File: config.mk
export PLATFORM = ihp-sg13g2
export DESIGN_NAME = usb_dbg_bridge
export DESIGN_NICKNAME = d
export VERILOG_FILES = /design/src/rtl/dbg_pkg.sv /design/src/rtl/dbg_timeout_ctr.sv /design/src/rtl/usb_dbg_bridge.sv
export SDC_FILE = /design/constraint.sdc
export NUM_CORES = 1
export LEC_CHECK = 0
export BUFFER_PORTS_ARGS = -buffer_cell sg13g2_buf_2
export CELL_PAD_IN_SITES_DETAIL_PLACEMENT = 1
export CELL_PAD_IN_SITES_GLOBAL_PLACEMENT = 2
export CORE_ASPECT_RATIO = 0.5
export CORE_MARGIN = 20
export CORE_UTILIZATION = 35
export DETAILED_ROUTE_END_ITERATION = 12
export GPL_ROUTABILITY_DRIVEN = 1
export PLACE_DENSITY = 0.79
export SYNTH_ARGS = -nofsm -noshare
export SYNTH_HDL_FRONTEND = slang
export SYNTH_SLANG_ARGS = --single-unit
File: constraint.sdc
create_clock -name clk48 -period 5.65 [get_ports clk48]
set_clock_uncertainty 0.2 [all_clocks]
set_input_delay 0.8475 -clock clk48 [delete_from_list [all_inputs] [get_ports clk48]]
set_output_delay 0.8475 -clock clk48 [all_outputs]
set_load 0.02 [all_outputs]
File: src/rtl/dbg_pkg.sv
// Shared command/response codes and FSM state encoding for the USB debug bridge.
package dbg_pkg;

    localparam logic [7:0] CMD_READ  = 8'h52;
    localparam logic [7:0] CMD_WRITE = 8'h57;
    localparam logic [7:0] RSP_ACK   = 8'h06;
    localparam logic [7:0] RSP_NAK   = 8'h15;

    typedef enum logic [2:0] {
        IDLE,
        ADDR,
        WDATA,
        BUS,
        RESP
    } dbg_state_t;

endpackage

File: src/rtl/dbg_timeout_ctr.sv
// Saturating down-counter timeout: clr reloads LIMIT-1, en counts down to zero.
// expired is high while enabled and the count has reached zero.
module dbg_timeout_ctr #(
    parameter int unsigned LIMIT = 1024
) (
    input  logic clk48,
    input  logic reset,
    input  logic clr,
    input  logic en,
    output logic expired
);

    localparam int unsigned W = (LIMIT > 2) ? $clog2(LIMIT) : 1;
    localparam logic [W-1:0] LOAD = W'(LIMIT - 1);

    logic [W-1:0] cnt_q, cnt_d;

    // Reload on clear, otherwise count down and hold at zero.
    always_comb begin
        cnt_d = cnt_q;
        if (clr) begin
            cnt_d = LOAD;
        end else if (en && (cnt_q != '0)) begin
            cnt_d = cnt_q - W'(1);
        end
    end

    // Count register.
    always_ff @(posedge clk48 or posedge reset) begin
        if (reset) begin
            cnt_q <= LOAD;
        end else begin
            cnt_q <= cnt_d;
        end
    end

    assign expired = en && (cnt_q == '0);

endmodule

File: src/rtl/usb_dbg_bridge.sv
// USB-CDC debug bridge: decodes host 'R'/'W' frames into single-word bus
// accesses and returns ACK/NAK or the read word (little-endian).
//
// state | meaning
// IDLE  | waiting for a command byte
// ADDR  | collecting 4 address bytes
// WDATA | collecting 4 write-data bytes
// BUS   | mem_req outstanding, waiting for mem_ack or bus timeout
// RESP  | sending 1 or 4 response bytes
module usb_dbg_bridge
    import dbg_pkg::*;
#(
    parameter int unsigned ADDR_W       = 32,
    parameter int unsigned IDLE_TIMEOUT = 48000000,
    parameter int unsigned BUS_TIMEOUT  = 1024
) (
    input  logic              clk48,
    input  logic              reset,
    input  logic [7:0]        rx_data,
    input  logic              rx_valid,
    output logic              rx_ready,
    output logic [7:0]        tx_data,
    output logic              tx_valid,
    input  logic              tx_ready,
    output logic [ADDR_W-1:0] mem_addr,
    output logic [31:0]       mem_wdata,
    output logic              mem_we,
    output logic              mem_req,
    input  logic              mem_ack,
    input  logic [31:0]       mem_rdata
);

    dbg_state_t  state_q, state_d;
    logic [1:0]  byte_cnt_q, byte_cnt_d;
    logic        we_q, we_d;
    logic [31:0] addr_q, addr_d;
    logic [31:0] wdata_q, wdata_d;
    logic [31:0] resp_q, resp_d;
    logic [1:0]  resp_last_q, resp_last_d;
    logic [1:0]  tx_cnt_q, tx_cnt_d;
    logic        rx_ready_q, rx_ready_d;
    logic        tx_valid_q, tx_valid_d;
    logic [7:0]  tx_data_q, tx_data_d;
    logic        mem_req_q, mem_req_d;

    logic rx_fire, tx_fire, ack_fire;
    logic idle_en, idle_clr, idle_exp;
    logic bus_en, bus_clr, bus_exp;

    assign rx_fire  = rx_valid && rx_ready_q;
    assign tx_fire  = tx_valid_q && tx_ready;
    // An ack before mem_req is visible (entry cycle) or after timeout is ignored.
    assign ack_fire = mem_req_q && mem_ack;

    assign idle_en  = (state_q == ADDR) || (state_q == WDATA);
    assign idle_clr = rx_fire || !idle_en;
    assign bus_en   = (state_q == BUS);
    assign bus_clr  = !bus_en;

    dbg_timeout_ctr #(.LIMIT(IDLE_TIMEOUT)) u_idle_tmr (
        .clk48   (clk48),
        .reset   (reset),
        .clr     (idle_clr),
        .en      (idle_en),
        .expired (idle_exp)
    );

    dbg_timeout_ctr #(.LIMIT(BUS_TIMEOUT)) u_bus_tmr (
        .clk48   (clk48),
        .reset   (reset),
        .clr     (bus_clr),
        .en      (bus_en),
        .expired (bus_exp)
    );

    // Next-state, frame assembly and registered-output decode.
    always_comb begin
        state_d     = state_q;
        byte_cnt_d  = byte_cnt_q;
        we_d        = we_q;
        addr_d      = addr_q;
        wdata_d     = wdata_q;
        resp_d      = resp_q;
        resp_last_d = resp_last_q;
        tx_cnt_d    = tx_cnt_q;

        case (state_q)
            IDLE: begin
                if (rx_fire) begin
                    byte_cnt_d = 2'd0;
                    if (rx_data == CMD_READ) begin
                        we_d    = 1'b0;
                        state_d = ADDR;
                    end else if (rx_data == CMD_WRITE) begin
                        we_d    = 1'b1;
                        state_d = ADDR;
                    end else begin
                        resp_d      = {24'h0, RSP_NAK};
                        resp_last_d = 2'd0;
                        tx_cnt_d    = 2'd0;
                        state_d     = RESP;
                    end
                end
            end
            ADDR: begin
                // A byte in the expiry cycle takes priority over the timeout.
                if (rx_fire) begin
                    addr_d[{byte_cnt_q, 3'b000} +: 8] = rx_data;
                    byte_cnt_d = byte_cnt_q + 2'd1;
                    if (byte_cnt_q == 2'd3) begin
                        state_d = we_q ? WDATA : BUS;
                    end
                end else if (idle_exp) begin
                    byte_cnt_d = 2'd0;
                    state_d    = IDLE;
                end
            end
            WDATA: begin
                if (rx_fire) begin
                    wdata_d[{byte_cnt_q, 3'b000} +: 8] = rx_data;
                    byte_cnt_d = byte_cnt_q + 2'd1;
                    if (byte_cnt_q == 2'd3) begin
                        state_d = BUS;
                    end
                end else if (idle_exp) begin
                    byte_cnt_d = 2'd0;
                    state_d    = IDLE;
                end
            end
            BUS: begin
                // Ack in the expiry cycle completes the transaction normally.
                if (ack_fire) begin
                    if (we_q) begin
                        resp_d      = {24'h0, RSP_ACK};
                        resp_last_d = 2'd0;
                    end else begin
                        resp_d      = mem_rdata;
                        resp_last_d = 2'd3;
                    end
                    tx_cnt_d = 2'd0;
                    state_d  = RESP;
                end else if (bus_exp) begin
                    resp_d      = {24'h0, RSP_NAK};
                    resp_last_d = 2'd0;
                    tx_cnt_d    = 2'd0;
                    state_d     = RESP;
                end
            end
            RESP: begin
                if (tx_fire) begin
                    if (tx_cnt_q == resp_last_q) begin
                        tx_cnt_d = 2'd0;
                        state_d  = IDLE;
                    end else begin
                        tx_cnt_d = tx_cnt_q + 2'd1;
                    end
                end
            end
            default: begin
                state_d = IDLE;
            end
        endcase

        rx_ready_d = (state_d == IDLE) || (state_d == ADDR) || (state_d == WDATA);
        tx_valid_d = (state_d == RESP);
        tx_data_d  = resp_d[{tx_cnt_d, 3'b000} +: 8];
        mem_req_d  = (state_q == BUS) && (state_d == BUS);
    end

    // State and output registers; reset drops every handshake at once.
    always_ff @(posedge clk48 or posedge reset) begin
        if (reset) begin
            state_q     <= IDLE;
            byte_cnt_q  <= 2'd0;
            we_q        <= 1'b0;
            addr_q      <= 32'h0;
            wdata_q     <= 32'h0;
            resp_q      <= 32'h0;
            resp_last_q <= 2'd0;
            tx_cnt_q    <= 2'd0;
            rx_ready_q  <= 1'b0;
            tx_valid_q  <= 1'b0;
            tx_data_q   <= 8'h0;
            mem_req_q   <= 1'b0;
        end else begin
            state_q     <= state_d;
            byte_cnt_q  <= byte_cnt_d;
            we_q        <= we_d;
            addr_q      <= addr_d;
            wdata_q     <= wdata_d;
            resp_q      <= resp_d;
            resp_last_q <= resp_last_d;
            tx_cnt_q    <= tx_cnt_d;
            rx_ready_q  <= rx_ready_d;
            tx_valid_q  <= tx_valid_d;
            tx_data_q   <= tx_data_d;
            mem_req_q   <= mem_req_d;
        end
    end

    assign rx_ready  = rx_ready_q;
    assign tx_valid  = tx_valid_q;
    assign tx_data   = tx_data_q;
    assign mem_req   = mem_req_q;
    assign mem_we    = we_q;
    assign mem_addr  = addr_q[ADDR_W-1:0];
    assign mem_wdata = wdata_q;

endmodule
File: ihp-sg13g2_excerpts/config.mk
# Excerpt of ihp-sg13g2/config.mk
# The design's config.mk overrides what is set with ?=.
export DONT_USE_CELLS += \
sg13g2_lgcp_1 \
sg13g2_sighold \
sg13g2_slgcp_1 \
sg13g2_dfrbp_2
export IO_PLACER_V ?= Metal2
export IO_PLACER_H ?= Metal3
export MIN_ROUTING_LAYER    ?= Metal2
export MAX_ROUTING_LAYER    ?= Metal5
File: ihp-sg13g2_excerpts/tech.lef
# Excerpt of ihp-sg13g2/lef/sg13g2_tech.lef
LAYER Metal1
  TYPE ROUTING ;
  DIRECTION HORIZONTAL ;
  PITCH 0.42 ;
  WIDTH 0.16 ;
END Metal1
LAYER Metal2
  TYPE ROUTING ;
  DIRECTION VERTICAL ;
  PITCH 0.48 ;
  WIDTH 0.20 ;
END Metal2
LAYER Metal3
  TYPE ROUTING ;
  DIRECTION HORIZONTAL ;
  PITCH 0.42 ;
  WIDTH 0.20 ;
END Metal3
LAYER Metal4
  TYPE ROUTING ;
  DIRECTION VERTICAL ;
  PITCH 0.48 ;
  WIDTH 0.20 ;
END Metal4
LAYER Metal5
  TYPE ROUTING ;
  DIRECTION HORIZONTAL ;
  PITCH 0.42 ;
  WIDTH 0.20 ;
END Metal5
# Excerpt of ihp-sg13g2/lef/sg13g2_stdcell.lef
SITE CoreSite
  CLASS CORE ;
  SIZE 0.48 BY 3.78 ;
END CoreSite
File: ihp-sg13g2_excerpts/setRC.tcl
# Excerpt of ihp-sg13g2/setRC.tcl
# kohm/um and pF/um, for estimates until the routed wires are extracted.
set_layer_rc -layer Metal2 -resistance 2.53519E-03 -capacitance 1.69121E-04
set_layer_rc -layer Metal3 -resistance 1.54329E-03 -capacitance 1.82832E-04
set_layer_rc -layer Metal4 -resistance 6.31424E-04 -capacitance 1.66454E-04
set_layer_rc -layer Metal5 -resistance 6.84051E-04 -capacitance 8.57431E-05
set_wire_rc -signal -resistance 2.07259E-03 -capacitance 1.73072E-04
set_wire_rc -clock -resistance 2.48603E-03 -capacitance 1.44812E-04
File: ihp-sg13g2_excerpts/cells.lib
/* An excerpt, not the whole library; the values are those that the flow read. Cells: for some kinds
   of gate, the type with the most instances after synthesis (run 1). Some cells of the worst setup
   path after layout (run 1) are included. Some of that path's arcs have their delay table, in full.
   The other tables are samples, cut to their first index points. Other cells, attributes and tables
   are omitted. */
/* ihp-sg13g2/lib/sg13g2_stdcell_typ_1p20V_25C.lib */
library (sg13g2_stdcell_typ_1p20V_25C) {
  delay_model : table_lookup;
  capacitive_load_unit (1,pf);
  leakage_power_unit : "1pW";
  time_unit : "1ns";
  voltage_unit : "1V";
  nom_temperature : 25;
  nom_voltage : 1.2;
  operating_conditions (sg13g2_stdcell_typ_1p20V_25C) {
    process : 1;
    temperature : 25;
    voltage : 1.2;
  }
  power_lut_template (POWER_7x7ds1) {
    variable_1 : input_transition_time;
    variable_2 : total_output_net_capacitance;
  }
  lu_table_template (TIMING_DELAY_7x7ds1) {
    variable_1 : input_net_transition;
    variable_2 : total_output_net_capacitance;
  }
  power_lut_template (passive_POWER_7x1ds1) {
    variable_1 : input_transition_time;
  }
  cell (sg13g2_a21o_1) {
    area : 12.7008;
    cell_leakage_power : 158.296;
    pin (X) {
      direction : "output";
      function : "((A1*A2)+B1)";
      max_capacitance : 0.3;
    }
    pin (A1) {
      direction : "input";
      capacitance : 0.00271758;
      rise_capacitance : 0.00270998;
      fall_capacitance : 0.00272519;
    }
    pin (A2) {
      direction : "input";
      capacitance : 0.00280734;
      rise_capacitance : 0.00285139;
      fall_capacitance : 0.00276328;
    }
    pin (B1) {
      direction : "input";
      capacitance : 0.00263163;
      rise_capacitance : 0.00269596;
      fall_capacitance : 0.00256731;
    }
  }
  cell (sg13g2_and2_1) {
    area : 9.072;
    cell_leakage_power : 137.61;
    pin (X) {
      direction : "output";
      function : "(A*B)";
      max_capacitance : 0.3;
    }
    pin (A) {
      direction : "input";
      capacitance : 0.00254256;
      rise_capacitance : 0.00254437;
      fall_capacitance : 0.00254074;
    }
    pin (B) {
      direction : "input";
      capacitance : 0.00253612;
      rise_capacitance : 0.0025895;
      fall_capacitance : 0.00248274;
    }
  }
  cell (sg13g2_dfrbpq_1) {
    area : 48.9888;
    cell_leakage_power : 510.516;
    pin (Q) {
      direction : "output";
      function : "IQ";
      max_capacitance : 0.3;
    }
    pin (CLK) {
      direction : "input";
      capacitance : 0.00276968;
      rise_capacitance : 0.00296935;
      fall_capacitance : 0.00253673;
      internal_power () {
        rise_power (passive_POWER_7x1ds1) {
          index_1 ("0.0186, 0.0966, 0.174");
          values ( \
            "0.0110468, 0.0106605, 0.0106869" \
          );
        }
      }
    }
    pin (D) {
      direction : "input";
      capacitance : 0.00141962;
      rise_capacitance : 0.00140953;
      fall_capacitance : 0.00142972;
    }
    pin (RESET_B) {
      direction : "input";
      capacitance : 0.00508666;
      rise_capacitance : 0.00509659;
      fall_capacitance : 0.00507838;
    }
    ff (IQ,IQN) {
      clear : "RESET_B'";
      clocked_on : "CLK";
      next_state : "D";
    }
  }
  cell (sg13g2_mux2_1) {
    area : 18.144;
    cell_leakage_power : 246.339;
    pin (X) {
      direction : "output";
      function : "(!S*A0)+(S*A1)";
      max_capacitance : 0.3;
      internal_power () {
        related_pin : "S";
        rise_power (POWER_7x7ds1) {
          index_1 ("0.0186, 0.0966");
          index_2 ("0.001, 0.0234");
          values ( \
            "0.00907677, 0.00945737", \
            "0.00898543, 0.00934673" \
          );
        }
      }
    }
    pin (A0) {
      direction : "input";
      capacitance : 0.00278055;
      rise_capacitance : 0.00282301;
      fall_capacitance : 0.00273808;
    }
    pin (A1) {
      direction : "input";
      capacitance : 0.00288461;
      rise_capacitance : 0.0029269;
      fall_capacitance : 0.00284232;
    }
    pin (S) {
      direction : "input";
      capacitance : 0.00505031;
      rise_capacitance : 0.00509659;
      fall_capacitance : 0.00500403;
    }
  }
  cell (sg13g2_mux4_1) {
    area : 38.1024;
    pin (X) {
      direction : "output";
      function : "(A0*(!S0*!S1))+(A1*(S0*!S1))+(A2*(!S0*S1))+(A3*(S0*S1))";
      max_capacitance : 0.3;
      timing () {
        related_pin : "A2";
        timing_sense : positive_unate;
        timing_type : combinational;
        cell_rise (TIMING_DELAY_7x7ds1) {
          index_1 ("0.0186, 0.0966, 0.174, 0.3294, 0.6408, 1.263, 2.5074");
          index_2 ("0.001, 0.0234, 0.039, 0.0648, 0.108, 0.18, 0.3");
          values ( \
            "0.14247, 0.223085, 0.268214, 0.34065, 0.460595, 0.660482, 0.993435", \
            "0.176387, 0.257096, 0.302233, 0.37469, 0.494987, 0.694853, 1.02824", \
            "0.204682, 0.286403, 0.331643, 0.404145, 0.524551, 0.724454, 1.05874", \
            "0.24978, 0.334543, 0.379768, 0.452569, 0.572892, 0.772975, 1.10576", \
            "0.31958, 0.409472, 0.45534, 0.528425, 0.648849, 0.848941, 1.18167", \
            "0.419297, 0.519794, 0.567535, 0.641153, 0.761743, 0.961408, 1.29447", \
            "0.552939, 0.674155, 0.726165, 0.802324, 0.92407, 1.12453, 1.45701" \
          );
        }
      }
    }
    pin (A0) {
      direction : "input";
      capacitance : 0.0027824;
      rise_capacitance : 0.00282588;
      fall_capacitance : 0.00273892;
    }
    pin (A1) {
      direction : "input";
      capacitance : 0.00275974;
      rise_capacitance : 0.00280055;
      fall_capacitance : 0.00271894;
    }
    pin (A2) {
      direction : "input";
      capacitance : 0.00278105;
      rise_capacitance : 0.0028228;
      fall_capacitance : 0.0027393;
    }
    pin (A3) {
      direction : "input";
      capacitance : 0.00284281;
      rise_capacitance : 0.00288339;
      fall_capacitance : 0.00280222;
    }
    pin (S0) {
      direction : "input";
      capacitance : 0.00824878;
      rise_capacitance : 0.00983066;
      fall_capacitance : 0.0066669;
    }
    pin (S1) {
      direction : "input";
      capacitance : 0.00501805;
      rise_capacitance : 0.0050733;
      fall_capacitance : 0.0049628;
    }
  }
  cell (sg13g2_nand4_1) {
    area : 10.8864;
    pin (Y) {
      direction : "output";
      function : "!(A*B*C*D)";
      max_capacitance : 0.3;
      timing () {
        related_pin : "C";
        timing_sense : negative_unate;
        timing_type : combinational;
        cell_fall (TIMING_DELAY_7x7ds1) {
          index_1 ("0.0186, 0.0966, 0.174, 0.3294, 0.6408, 1.263, 2.5074");
          index_2 ("0.001, 0.0234, 0.039, 0.0648, 0.108, 0.18, 0.3");
          values ( \
            "0.0791897, 0.257114, 0.379621, 0.581898, 0.920276, 1.48483, 2.42468", \
            "0.10484, 0.287102, 0.410026, 0.612881, 0.951772, 1.51633, 2.45636", \
            "0.122763, 0.31317, 0.436788, 0.639716, 0.978718, 1.5433, 2.48382", \
            "0.149237, 0.359991, 0.487556, 0.692292, 1.03187, 1.59691, 2.53813", \
            "0.184844, 0.43981, 0.57861, 0.793643, 1.13878, 1.70466, 2.64554", \
            "0.231357, 0.56474, 0.728882, 0.968928, 1.3381, 1.91894, 2.86522", \
            "0.305536, 0.750595, 0.96008, 1.24848, 1.67121, 2.30329, 3.28792" \
          );
        }
      }
    }
    pin (A) {
      direction : "input";
      capacitance : 0.00287103;
      rise_capacitance : 0.00290247;
      fall_capacitance : 0.00283958;
    }
    pin (B) {
      direction : "input";
      capacitance : 0.00301034;
      rise_capacitance : 0.00310698;
      fall_capacitance : 0.00291369;
    }
    pin (C) {
      direction : "input";
      capacitance : 0.00302907;
      rise_capacitance : 0.00313842;
      fall_capacitance : 0.00291972;
    }
    pin (D) {
      direction : "input";
      capacitance : 0.00299934;
      rise_capacitance : 0.00312127;
      fall_capacitance : 0.00287742;
    }
  }
  cell (sg13g2_nor2_1) {
    area : 7.2576;
    cell_leakage_power : 82.9235;
    pin (Y) {
      direction : "output";
      function : "!(A+B)";
      max_capacitance : 0.3;
    }
    pin (A) {
      direction : "input";
      capacitance : 0.00304068;
      rise_capacitance : 0.00301218;
      fall_capacitance : 0.00306918;
    }
    pin (B) {
      direction : "input";
      capacitance : 0.00291906;
      rise_capacitance : 0.00299277;
      fall_capacitance : 0.00284534;
    }
  }
}
==> Use of the excerpt's cells after synthesis (run 1) <==
{ "synth_cells_by_type": {"columns": ["cell_type", "n", "area_um2"], "rows": [
  ["dfrbpq_1", 151, 7397.3],
  ["mux2_1", 65, 1179.4],
  ["nor2_1", 42, 304.8],
  ["and2_1", 33, 299.4],
  ["a21o_1", 31, 393.7],
  ["mux4_1", 8, 304.8],
  ["nand4_1", 5, 54.4],
  ["other types (30)", 214, 2293.3],
  ["all cells", 549, 12227.1]
]} }

==> Cell delays on the worst setup path of the routed design (run 1) <==
Extracted parasitics: loads include the wires, and delays are computed at the effective capacitance, not at the whole load.
{ "layout_path_start": {"path_kind": "input to register", "port_arrival_ns": 0.8475} }
{ "layout_path_arcs": {"columns": ["cell_type", "arc", "edge_in_out", "input_wire_delay_ns", "input_slew_ns", "load_pF", "arc_delay_ns", "t_out_ns"], "rows": [
  ["buf_2", "A->X", "fall->fall", 0.0001, 0.0001, 0.0237, 0.0824, 0.9300],
  ["nor2_1", "A->Y", "fall->rise", 0.0009, 0.0477, 0.0079, 0.0918, 1.0227],
  ["nand4_1", "C->Y", "rise->fall", 0.0001, 0.0821, 0.0152, 0.2147, 1.2375],
  ["a21oi_1", "A2->Y", "fall->rise", 0.0003, 0.1978, 0.0244, 0.2605, 1.4983],
  ["or2_1", "B->X", "rise->rise", 0.0006, 0.2293, 0.0253, 0.1919, 1.6908],
  ["buf_1", "A->X", "rise->rise", 0.0003, 0.1096, 0.0335, 0.1810, 1.8720],
  ["buf_1", "A->X", "rise->rise", 0.0004, 0.1424, 0.0356, 0.1956, 2.0680],
  ["buf_1", "A->X", "rise->rise", 0.0008, 0.1508, 0.0321, 0.1882, 2.2571],
  ["a21o_1", "A2->X", "rise->rise", 0.0005, 0.1368, 0.0075, 0.1513, 2.4089],
  ["mux4_1", "A2->X", "rise->rise", 0.0001, 0.0456, 0.0019, 0.1576, 2.5666]
]} }
{ "layout_path_end": {"t_arrival_ns": 2.5666, "required_time_ns": 5.6926, "path_slack_ns": 3.1260} }

==> results of run 1 <==
## metrics by stage
step                      setup WS [ns]  total power, mW
after detailed placement           2.74             1.60
after floorplan                    1.82             1.59
after CTS                          3.11             2.82
after global routing               2.94             2.88
after global placement             2.81             1.60
final                              3.13             2.80
## layer usage
layer | vias up | GRT usage, %
Metal1 | 2373 | -
Metal2 | 2158 | 17.6
Metal3 | 30 | 8.83
Metal4 | 0 | 0.0255
Metal5 | - | 0
## layout make-up
type	instances	area [um2]	share of cell area (%)
Multi-Input combinational cell	340	4180	28.5
Timing Repair Buffer	168	1440	9.80
Clock inverter	9	49.0	0.334
Inverter	18	99.8	0.680
Sequential cell	151	7400	50.4
Clock buffer	49	1500	10.3
## where the power goes
group	switching [mW]	total, mW	internal (mW)
clock	0.373	1.22	0.843
combinational	0.0729	0.113	0.0399
sequential	0.0103	1.47	1.46
## state kept, by name, indices dropped and copies added (netlist names)
name              flops
state_q               3
byte_cnt_q            2
u_bus_tmr.cnt_q      10
mem_addr             32
resp_q               32
mem_we                1
mem_wdata            32
u_idle_tmr.cnt_q     26
resp_last_q           1
mem_req               1
tx_cnt_q              2
rx_ready              1
tx_data               8
## cells by family after synthesis
family	share of synthesized area [%]
and+or+nand+nor	12.1
DFF	60.5
AOI/OAI and AO/OA	7.05
muxes	12.1
buffers and inverters	5.33
xor gates and xnor gates	2.85
## cell usage in the layout (no fill, tap or decap), types with 26 or more instances in the layout
cell	instances
inv_1	26
dfrbpq_1	151
a21oi_1	29
buf_1	48
mux2_1	65
buf_2	120
buf_8	33
nor2_1	42
a21o_1	31
and2_1	33
## worst max-delay path by stage
stage | cells past startpoint | slack, ns | endpoint | startpoint
global placement | 10 | 2.81 | tx_data[6] | rx_data[3]
finish | 10 | 3.13 | tx_data[6] | rx_data[3]
floorplan | 1 | 1.82 | byte_cnt_q[0] | reset
global route | 10 | 2.94 | tx_data[6] | rx_data[4]
detailed placement | 10 | 2.74 | tx_data[6] | rx_data[3]
CTS | 10 | 3.11 | tx_data[6] | rx_data[3]
## worst max-delay path, cell delays in order
cell and delay, ns:
buf_2 0.08, nor2_1 0.09, nand4_1 0.21, a21oi_1 0.26
or2_1 0.19, buf_1 0.18, buf_1 0.20, buf_1 0.19
a21o_1 0.15, mux4_1 0.16
==> impl_metrics.env, run 1 <==
export IMPL_ys_ff_latch=151
export IMPL_vias=4561
export IMPL_reg2reg_to="tx_data[6]"
export IMPL_cts_tree="done"
export IMPL_rows=34
export IMPL_synth_cell_types=37
export IMPL_post_route_drc_count=0
export IMPL_critPathKind="primary input to flip-flop"
export IMPL_die_x_um=304
export IMPL_wl_metal2_mm=15.0
export IMPL_wl_per_cell_um=33.4
export IMPL_place_congestion=0.486
export IMPL_cp_required_ns=5.69
export IMPL_grt_max_degree=17
export IMPL_port_buffers=120
export IMPL_hold_path_class="flip-flop to flip-flop"
export IMPL_gr_usage_all_layers_pct=6.34
export IMPL_reg2reg_depth=9
export IMPL_critPathCaptureType="flip-flop"
export IMPL_num_antenna_cells=0
export IMPL_stdcell_count=735
export IMPL_cp_start_kind="primary input"
export IMPL_area_growth_pct=19.9
export IMPL_antenna_found_initial=0
export IMPL_status="complete, but fails checks"
export IMPL_critical_path_max_fanout=8
export IMPL_first_global_vias=5219
export IMPL_place_inst=677
export IMPL_grt_setup_unrepaired="false"
export IMPL_die_h_um=172
export IMPL_nFillCells=2176
export IMPL_grt_pass1_wl_mm=38.2
export IMPL_syn_cell_area_um2=12200
export IMPL_holdPathEnd="resp_q[0]"
export IMPL_drt_iter0_drc=187
export IMPL_clkSlewWorstSetupHoldPaths_ns=0.02
export IMPL_ys_seq_area_share_pct=60.5
export IMPL_rrSetupSlack_ns=3.24
export IMPL_taps=0
export IMPL_wl_metal3_mm=9.35
export IMPL_synth_area_per_cell_um2=22.3
export IMPL_io_pins=121
export IMPL_hold_depth=2
export IMPL_peakVddDrop_v=0.00241
export IMPL_drv_slew=0
export IMPL_slew_headroom_pct=64.6
export IMPL_dr_pass1_iters=4
export IMPL_yosys_area_top_type="dfrbpq_1"
export IMPL_period_needed_ns=2.52
export IMPL_clkLatencyLatePin_ns=0.37
export IMPL_reg2reg_from="u_bus_tmr.cnt_q[0]"
export IMPL_h_tree_depth=5
export IMPL_netlist_top_cells_count="151 x dfrbpq_1, 65 x mux2_1, 42 x nor2_1"
export IMPL_hold_buffers=0
export IMPL_setup_viol=0
export IMPL_placed_cell_area_um2=13100
export IMPL_drv_fanout=1
export IMPL_grt_ovfl_total=0
export IMPL_core_area_um2=33900
export IMPL_drv_cap=0
export IMPL_syn_inst=549
export IMPL_synthMostInstantiatedCell="dfrbpq_1"
export IMPL_fin_hold_ws_ns=0.0941
export IMPL_setup_tns_ns=0
export IMPL_start_util_pct=36.0
export IMPL_synthTopCellsByArea="dfrbpq_1 60%, mux2_1 9.6%, a21o_1 3.2%"
export IMPL_tightestPinTransition_ns=0.889
export IMPL_wl_metal4_um=213
export IMPL_cts_sinks=151
export IMPL_nNetsFinal=773
export IMPL_topRoutingLayerUsed="Metal4"
export IMPL_hold_violations=0
export IMPL_p_leak_nw=1250
export IMPL_period_share_pct=44.7
export IMPL_power_density_nw_per_um2=191
export IMPL_crit_arrival_ns=2.57
export IMPL_cts_post_setup_buffers_inserted=0
export IMPL_post_cts_resized=0
export IMPL_root_buffer="buf_8"
export IMPL_yosysWarnings=1
export IMPL_dieArea_um2=52400
export IMPL_violations="max-fanout violations"
export IMPL_hold_start="resp_q[0]"
export IMPL_routed_wl_mm=24.6
export IMPL_syn_nets=594
export IMPL_dp_hpwl_mm=18.4
export IMPL_netlist_area_leader_share_pct=60.5
export IMPL_final_cell_area_um2=14700
export IMPL_fmax_mhz=396
export IMPL_clk_path_buf_depth=3
export IMPL_synth_flop_cell="dfrbpq_1"
export IMPL_antenna_left=0
export IMPL_fin_util_pct=43.2
export IMPL_cts_buffers=49
export IMPL_vias_per_cell=6.21
export IMPL_final_layout_size_suffix_gt1_share_pct=23.9
Power figures use the tool's default switching activity.
==> run 2: changes to the inputs <==
Settings changed: PLACE_DENSITY 0.79 to 0.82.
Clock period 5.65 ns to 2.05 ns, I/O delays scaled along.
==> run 2 against run 1 <==
  * The flow still finishes with violations (max-fanout violations)
  * Setup slack got worse by 3.0 ns
  * Non-clock buffer count rose by 57
  * Final cell count rose by 7.8%
  * Largest power group unchanged
  * Utilization rose by 2.4 points
  * Clock power rose to 2.8 times the previous value
  * Critical path depth fell by 1
==> impl_metrics.env, run 2 (synthesized netlist as in run 1, its figures left out) <==
export IMPL_root_buffer="buf_8"
export IMPL_switchingPower_mw=1.29
export IMPL_setup_tns_ns=0
export IMPL_final_common_cell="dfrbpq_1"
export IMPL_cts_buffers=49
export IMPL_wl_per_cell_um=32.6
export IMPL_hold_buffers=33
export IMPL_dp_hpwl_mm=18.9
export IMPL_critPathKind="primary input to flip-flop"
export IMPL_p_leak_nw=1200
export IMPL_dr_pass1_iters=4
export IMPL_clkSlewWorstSetupHoldPaths_ns=0.03
export IMPL_combPwrFrac_pct=5.2
export IMPL_place_congestion=0.488
export IMPL_layout_common_cells="151 x dfrbpq_1, 126 x buf_2, 65 x mux2_1"
export IMPL_p_int_mw=6.54
export IMPL_cts_sinks=151
export IMPL_multi_input_area_um2=4180
export IMPL_final_cell_area_um2=15500
export IMPL_gr_usage_all_layers_pct=6.58
export IMPL_hold_violations=0
export IMPL_rows=34
export IMPL_violations="max-fanout violations"
export IMPL_placed_cell_area_um2=13400
export IMPL_nNetsFinal=830
export IMPL_antenna_found_initial=0
export IMPL_drv_slew=0
export IMPL_io_pins=121
export IMPL_stdcell_count=792
export IMPL_dieArea_um2=52400
export IMPL_slew_headroom_pct=88.8
export IMPL_period_share_pct=93.5
export IMPL_peakVddDrop_v=0.0217
export IMPL_post_cts_resized=0
export IMPL_grt_setup_unrepaired="false"
export IMPL_start_util_pct=36.0
export IMPL_first_global_vias=5351
export IMPL_clkLatencyLatePin_ns=0.36
export IMPL_drv_cap=0
export IMPL_critical_path_max_fanout=8
export IMPL_fmax_mhz=522
export IMPL_final_layout_size_suffix_gt1_share_pct=23.9
export IMPL_cp_start_kind="primary input"
export IMPL_routed_wl_mm=25.8
export IMPL_register_area_um2=7400
export IMPL_hold_path_class="primary input to flip-flop"
export IMPL_cp_required_ns=2.09
export IMPL_status="complete, but fails checks"
export IMPL_post_route_drc_count=0
export IMPL_pwr_share_seq_pct=51.9
export IMPL_critPathCaptureType="flip-flop"
export IMPL_area_growth_pct=26.5
export IMPL_grt_ovfl_total=0
export IMPL_swShare_pct=16.4
export IMPL_vias=4763
export IMPL_h_tree_depth=5
export IMPL_crit_arrival_ns=1.96
export IMPL_finalPower_mw=7.83
export IMPL_place_inst=701
export IMPL_period_needed_ns=1.92
export IMPL_die_h_um=172
export IMPL_cts_tree="done"
export IMPL_clkPwrFrac_pct=43.0
export IMPL_antenna_left=0
export IMPL_core_area_um2=33900
export IMPL_tightestPinTransition_ns=0.281
export IMPL_cts_post_setup_buffers_inserted=0
export IMPL_die_x_um=304
export IMPL_drt_iter0_drc=209
export IMPL_grt_pass1_wl_mm=39.7
export IMPL_power_density_nw_per_um2=506
export IMPL_drv_fanout=1
export IMPL_port_buffers=120
export IMPL_clk_path_buf_depth=3
export IMPL_setup_viol=0
export IMPL_num_antenna_cells=0
export IMPL_taps=0
export IMPL_vias_per_cell=6.01
export IMPL_grt_max_degree=17
export IMPL_nFillCells=2175
==> run 2: cell count changes in the layout (fill, tap and decap cells not counted) <==
cell,change
dlygate4sd3_1,+33
buf_1,+12
buf_2,+6
buf_8,+4
buf_4,+2
inv_1,-1
inv_2,+1
==> run 2: routing by layer <==
metal,share of wire [%],up-vias,global-route usage [%],wire length [um]
Metal3,37,33,8.83,9560
Metal1,-,2494,-,-
Metal5,0,-,0,0
Metal2,62,2236,18.7,16100
Metal4,0.91,0,0.0849,234
==> run 2: path summary, 6_finish.rpt <==
path	from	end	slack [ns]	depth (start not counted)
max	rx_data[0]	tx_data[4]	0.13	9
min	mem_rdata[18]	resp_q[18]	0.01	3
max reg2reg	u_bus_tmr.cnt_q[0]	tx_data[4]	0.23	7
min reg2reg	resp_q[4]	resp_q[4]	0.09	2
max in group asynchronous	reset	mem_wdata[31]	1.09	4
min in group asynchronous	reset	mem_wdata[26]	0.02	2
==> run 2: worst max-delay path: stages <==
cell and delay [ns]:
dlygate4sd3_1 0.35, buf_2 0.12, xnor2_1 0.10, nand4_1 0.17, a21oi_1 0.15, or2_1 0.28, buf_8 0.16, a21o_1 0.15
mux4_1 0.17
==> run 2: cell type report <==
cell class / instances / area share (%)
clock inverters: 9 / 0.317
repair buffers: 225 / 14.5
flip-flops and latches: 151 / 47.8
clock buffers: 49 / 9.72
multi-input cells: 340 / 27.0
inverters: 18 / 0.657
==> run 2: through the flow <==
step / hold WS [ns] / utilization [%] / worst slack [ns]
floorplan: 0.0707 / - / 0.0220
global placement: 0.0869 / 39.4 / 0.112
detailed placement: 0.0883 / 39.4 / 0.0669
CTS: 0.00584 / 45.6 / 0.150
global route: 0.00296 / 45.6 / 0.0260
finish: 0.0104 / 45.6 / 0.133
==> run 2: power by group through the flow <==
| stage | Combinational, mW | Sequential (mW) | Clock [mW] |
|---|---|---|---|
| CTS | 0.409 | 4.06 | 3.40 |
| finish | 0.403 | 4.06 | 3.37 |
| floorplan | 0.264 | 4.10 | 0 |
| global route | 0.439 | 4.06 | 3.54 |
| detailed placement | 0.368 | 4.09 | 0 |
| global placement | 0.360 | 4.09 | 0 |
==> run 3: changes to the inputs <==
Settings changed: PLACE_DENSITY 0.82 to not set, PLACE_DENSITY_LB_ADDON set to 0.1.
==> run 3 against run 2 <==
  * The flow still finishes with violations (max-fanout violations)
  * Sequential cell count did not move
  * Die area did not move
  * Non-clock buffer count rose by 4
  * Final cell count rose by 0.51%
  * Routed wire length fell by 4.4%
  * Clock power barely moved
  * Final area rose by 0.31%
  * Global-route usage fell by 0.16 points
  * Combinational power rose by 4%
  * Total power fell by 0.15%
  * Sequential power barely moved
  * Critical path type unchanged
  * Critical endpoint is now tx_data[3]
==> impl_metrics.env, run 3 (synthesized netlist as in run 1, its figures left out) <==
export IMPL_wl_metal2_mm=14.4
export IMPL_grt_pass1_wl_mm=38.5
export IMPL_wl_per_cell_um=31.1
export IMPL_placed_cell_area_um2=13400
export IMPL_swShare_pct=16.1
export IMPL_h_tree_depth=5
export IMPL_setup_slack_ns=0.218
export IMPL_taps=0
export IMPL_reg2reg_to="tx_data[1]"
export IMPL_cts_tree="done"
export IMPL_num_antenna_cells=0
export IMPL_area_growth_pct=26.9
export IMPL_routed_wl_mm=24.7
export IMPL_stdcell_count=796
export IMPL_dp_hpwl_mm=18.7
export IMPL_fmax_mhz=546
export IMPL_die_x_um=304
export IMPL_post_cts_resized=0
export IMPL_layout_common_cells="151 x dfrbpq_1, 126 x buf_2, 65 x mux2_1"
export IMPL_dr_pass1_iters=4
export IMPL_grt_ovfl_total=0
export IMPL_p_leak_nw=1210
export IMPL_place_congestion=0.505
export IMPL_cp_required_ns=2.10
export IMPL_crit_arrival_ns=1.88
export IMPL_finalPower_mw=7.82
export IMPL_pwr_share_seq_pct=52.0
export IMPL_final_layout_size_suffix_gt1_share_pct=23.7
export IMPL_critPathKind="primary input to flip-flop"
export IMPL_wl_metal4_um=78
export IMPL_p_int_mw=6.56
export IMPL_hold_path_class="primary input to async pin"
export IMPL_violations="max-fanout violations"
export IMPL_period_share_pct=89.4
export IMPL_clkLatencyLatePin_ns=0.37
export IMPL_port_buffers=120
export IMPL_rrSetupSlack_ns=0.27
export IMPL_drt_iter0_drc=164
export IMPL_setup_viol=0
export IMPL_place_inst=704
export IMPL_clkSlewWorstSetupHoldPaths_ns=0.03
export IMPL_cts_buffers=49
export IMPL_tightestPinTransition_ns=0.287
export IMPL_clk_path_buf_depth=3
export IMPL_combPwrFrac_pct=5.3
export IMPL_drv_slew=0
export IMPL_critical_path_max_fanout=8
export IMPL_period_needed_ns=1.83
export IMPL_critPathCaptureType="flip-flop"
export IMPL_hold_violations=0
export IMPL_status="complete, but fails checks"
export IMPL_start_util_pct=36.0
export IMPL_wl_metal3_mm=10.3
export IMPL_post_route_drc_count=0
export IMPL_antenna_found_initial=0
export IMPL_cts_post_setup_buffers_inserted=0
export IMPL_die_h_um=172
export IMPL_vias_per_cell=5.82
export IMPL_first_global_vias=5345
export IMPL_root_buffer="buf_8"
export IMPL_cp_start_kind="primary input"
export IMPL_vias=4633
export IMPL_drv_cap=0
export IMPL_power_density_nw_per_um2=504
export IMPL_fin_util_pct=45.7
export IMPL_grt_setup_unrepaired="false"
export IMPL_switchingPower_mw=1.26
export IMPL_setup_tns_ns=0
export IMPL_drv_fanout=1
export IMPL_dp_worst_setup_slack_ns=0.0616
export IMPL_final_cell_area_um2=15500
export IMPL_fin_hold_ws_ns=0.0246
export IMPL_nNetsFinal=834
export IMPL_io_pins=121
export IMPL_slew_headroom_pct=88.6
export IMPL_rows=34
export IMPL_peakVddDrop_v=0.00644
export IMPL_gr_usage_all_layers_pct=6.42
export IMPL_cts_sinks=151
export IMPL_final_common_cell="dfrbpq_1"
export IMPL_core_area_um2=33900
export IMPL_grt_max_degree=17
export IMPL_antenna_left=0
export IMPL_reg2reg_from="u_bus_tmr.cnt_q[1]"
export IMPL_clkPwrFrac_pct=42.7
export IMPL_reg2reg_depth=7
export IMPL_dieArea_um2=52400
-- run 3: final cells by class --
type	count	area (um2)
Fill cell	2119	18400
Inverter	18	102
Clock buffer	49	1500
Sequential cell	151	7400
Clock inverter	9	49.0
Multi-Input combinational cell	340	4180
Timing Repair Buffer	229	2290
-- run 3: critical path, cell delays in order --
cell and delay (ns):
dlygate4sd3_1 0.36, buf_2 0.09, xnor2_1 0.08, nand4_1 0.19
a21oi_1 0.22, or2_1 0.17, buf_8 0.11, buf_8 0.08
a21o_1 0.11, mux4_1 0.16
-- run 3: worst max-delay path by stage --
stage          depth (start not counted)       start  slack, ns            end
2_1_floorplan                          1       reset       0.02  byte_cnt_q[0]
3_3_place_gp                           9  rx_data[3]        0.1     tx_data[3]
3_5_place_dp                           9  rx_data[3]       0.06     tx_data[1]
4_1_cts                               10  rx_data[2]       0.18     tx_data[3]
5_1_grt                               10  rx_data[2]       0.07     tx_data[4]
6_report                              10  rx_data[2]       0.22     tx_data[3]
-- run 3: per-layer routing --
metal | GRT usage (%) | part of all wire (%)
Metal2 | 16.9 | 58
Metal3 | 9.68 | 42
Metal5 | 0 | 0
Metal4 | 0 | 0.32
-- run 3: what timing repair did --
action,in CTS,in global routing
setup endpoints to repair,0,0
hold buffers,34,0
hold endpoints to repair,33,0
-- run 3: power groups by stage --
stage / combinational [mW] / clock, mW / sequential, mW
global route: 0.462 / 3.53 / 4.07
CTS: 0.430 / 3.39 / 4.06
finish: 0.418 / 3.34 / 4.06
global placement: 0.388 / 0 / 4.10
floorplan: 0.264 / 0 / 4.10
detailed placement: 0.390 / 0 / 4.10
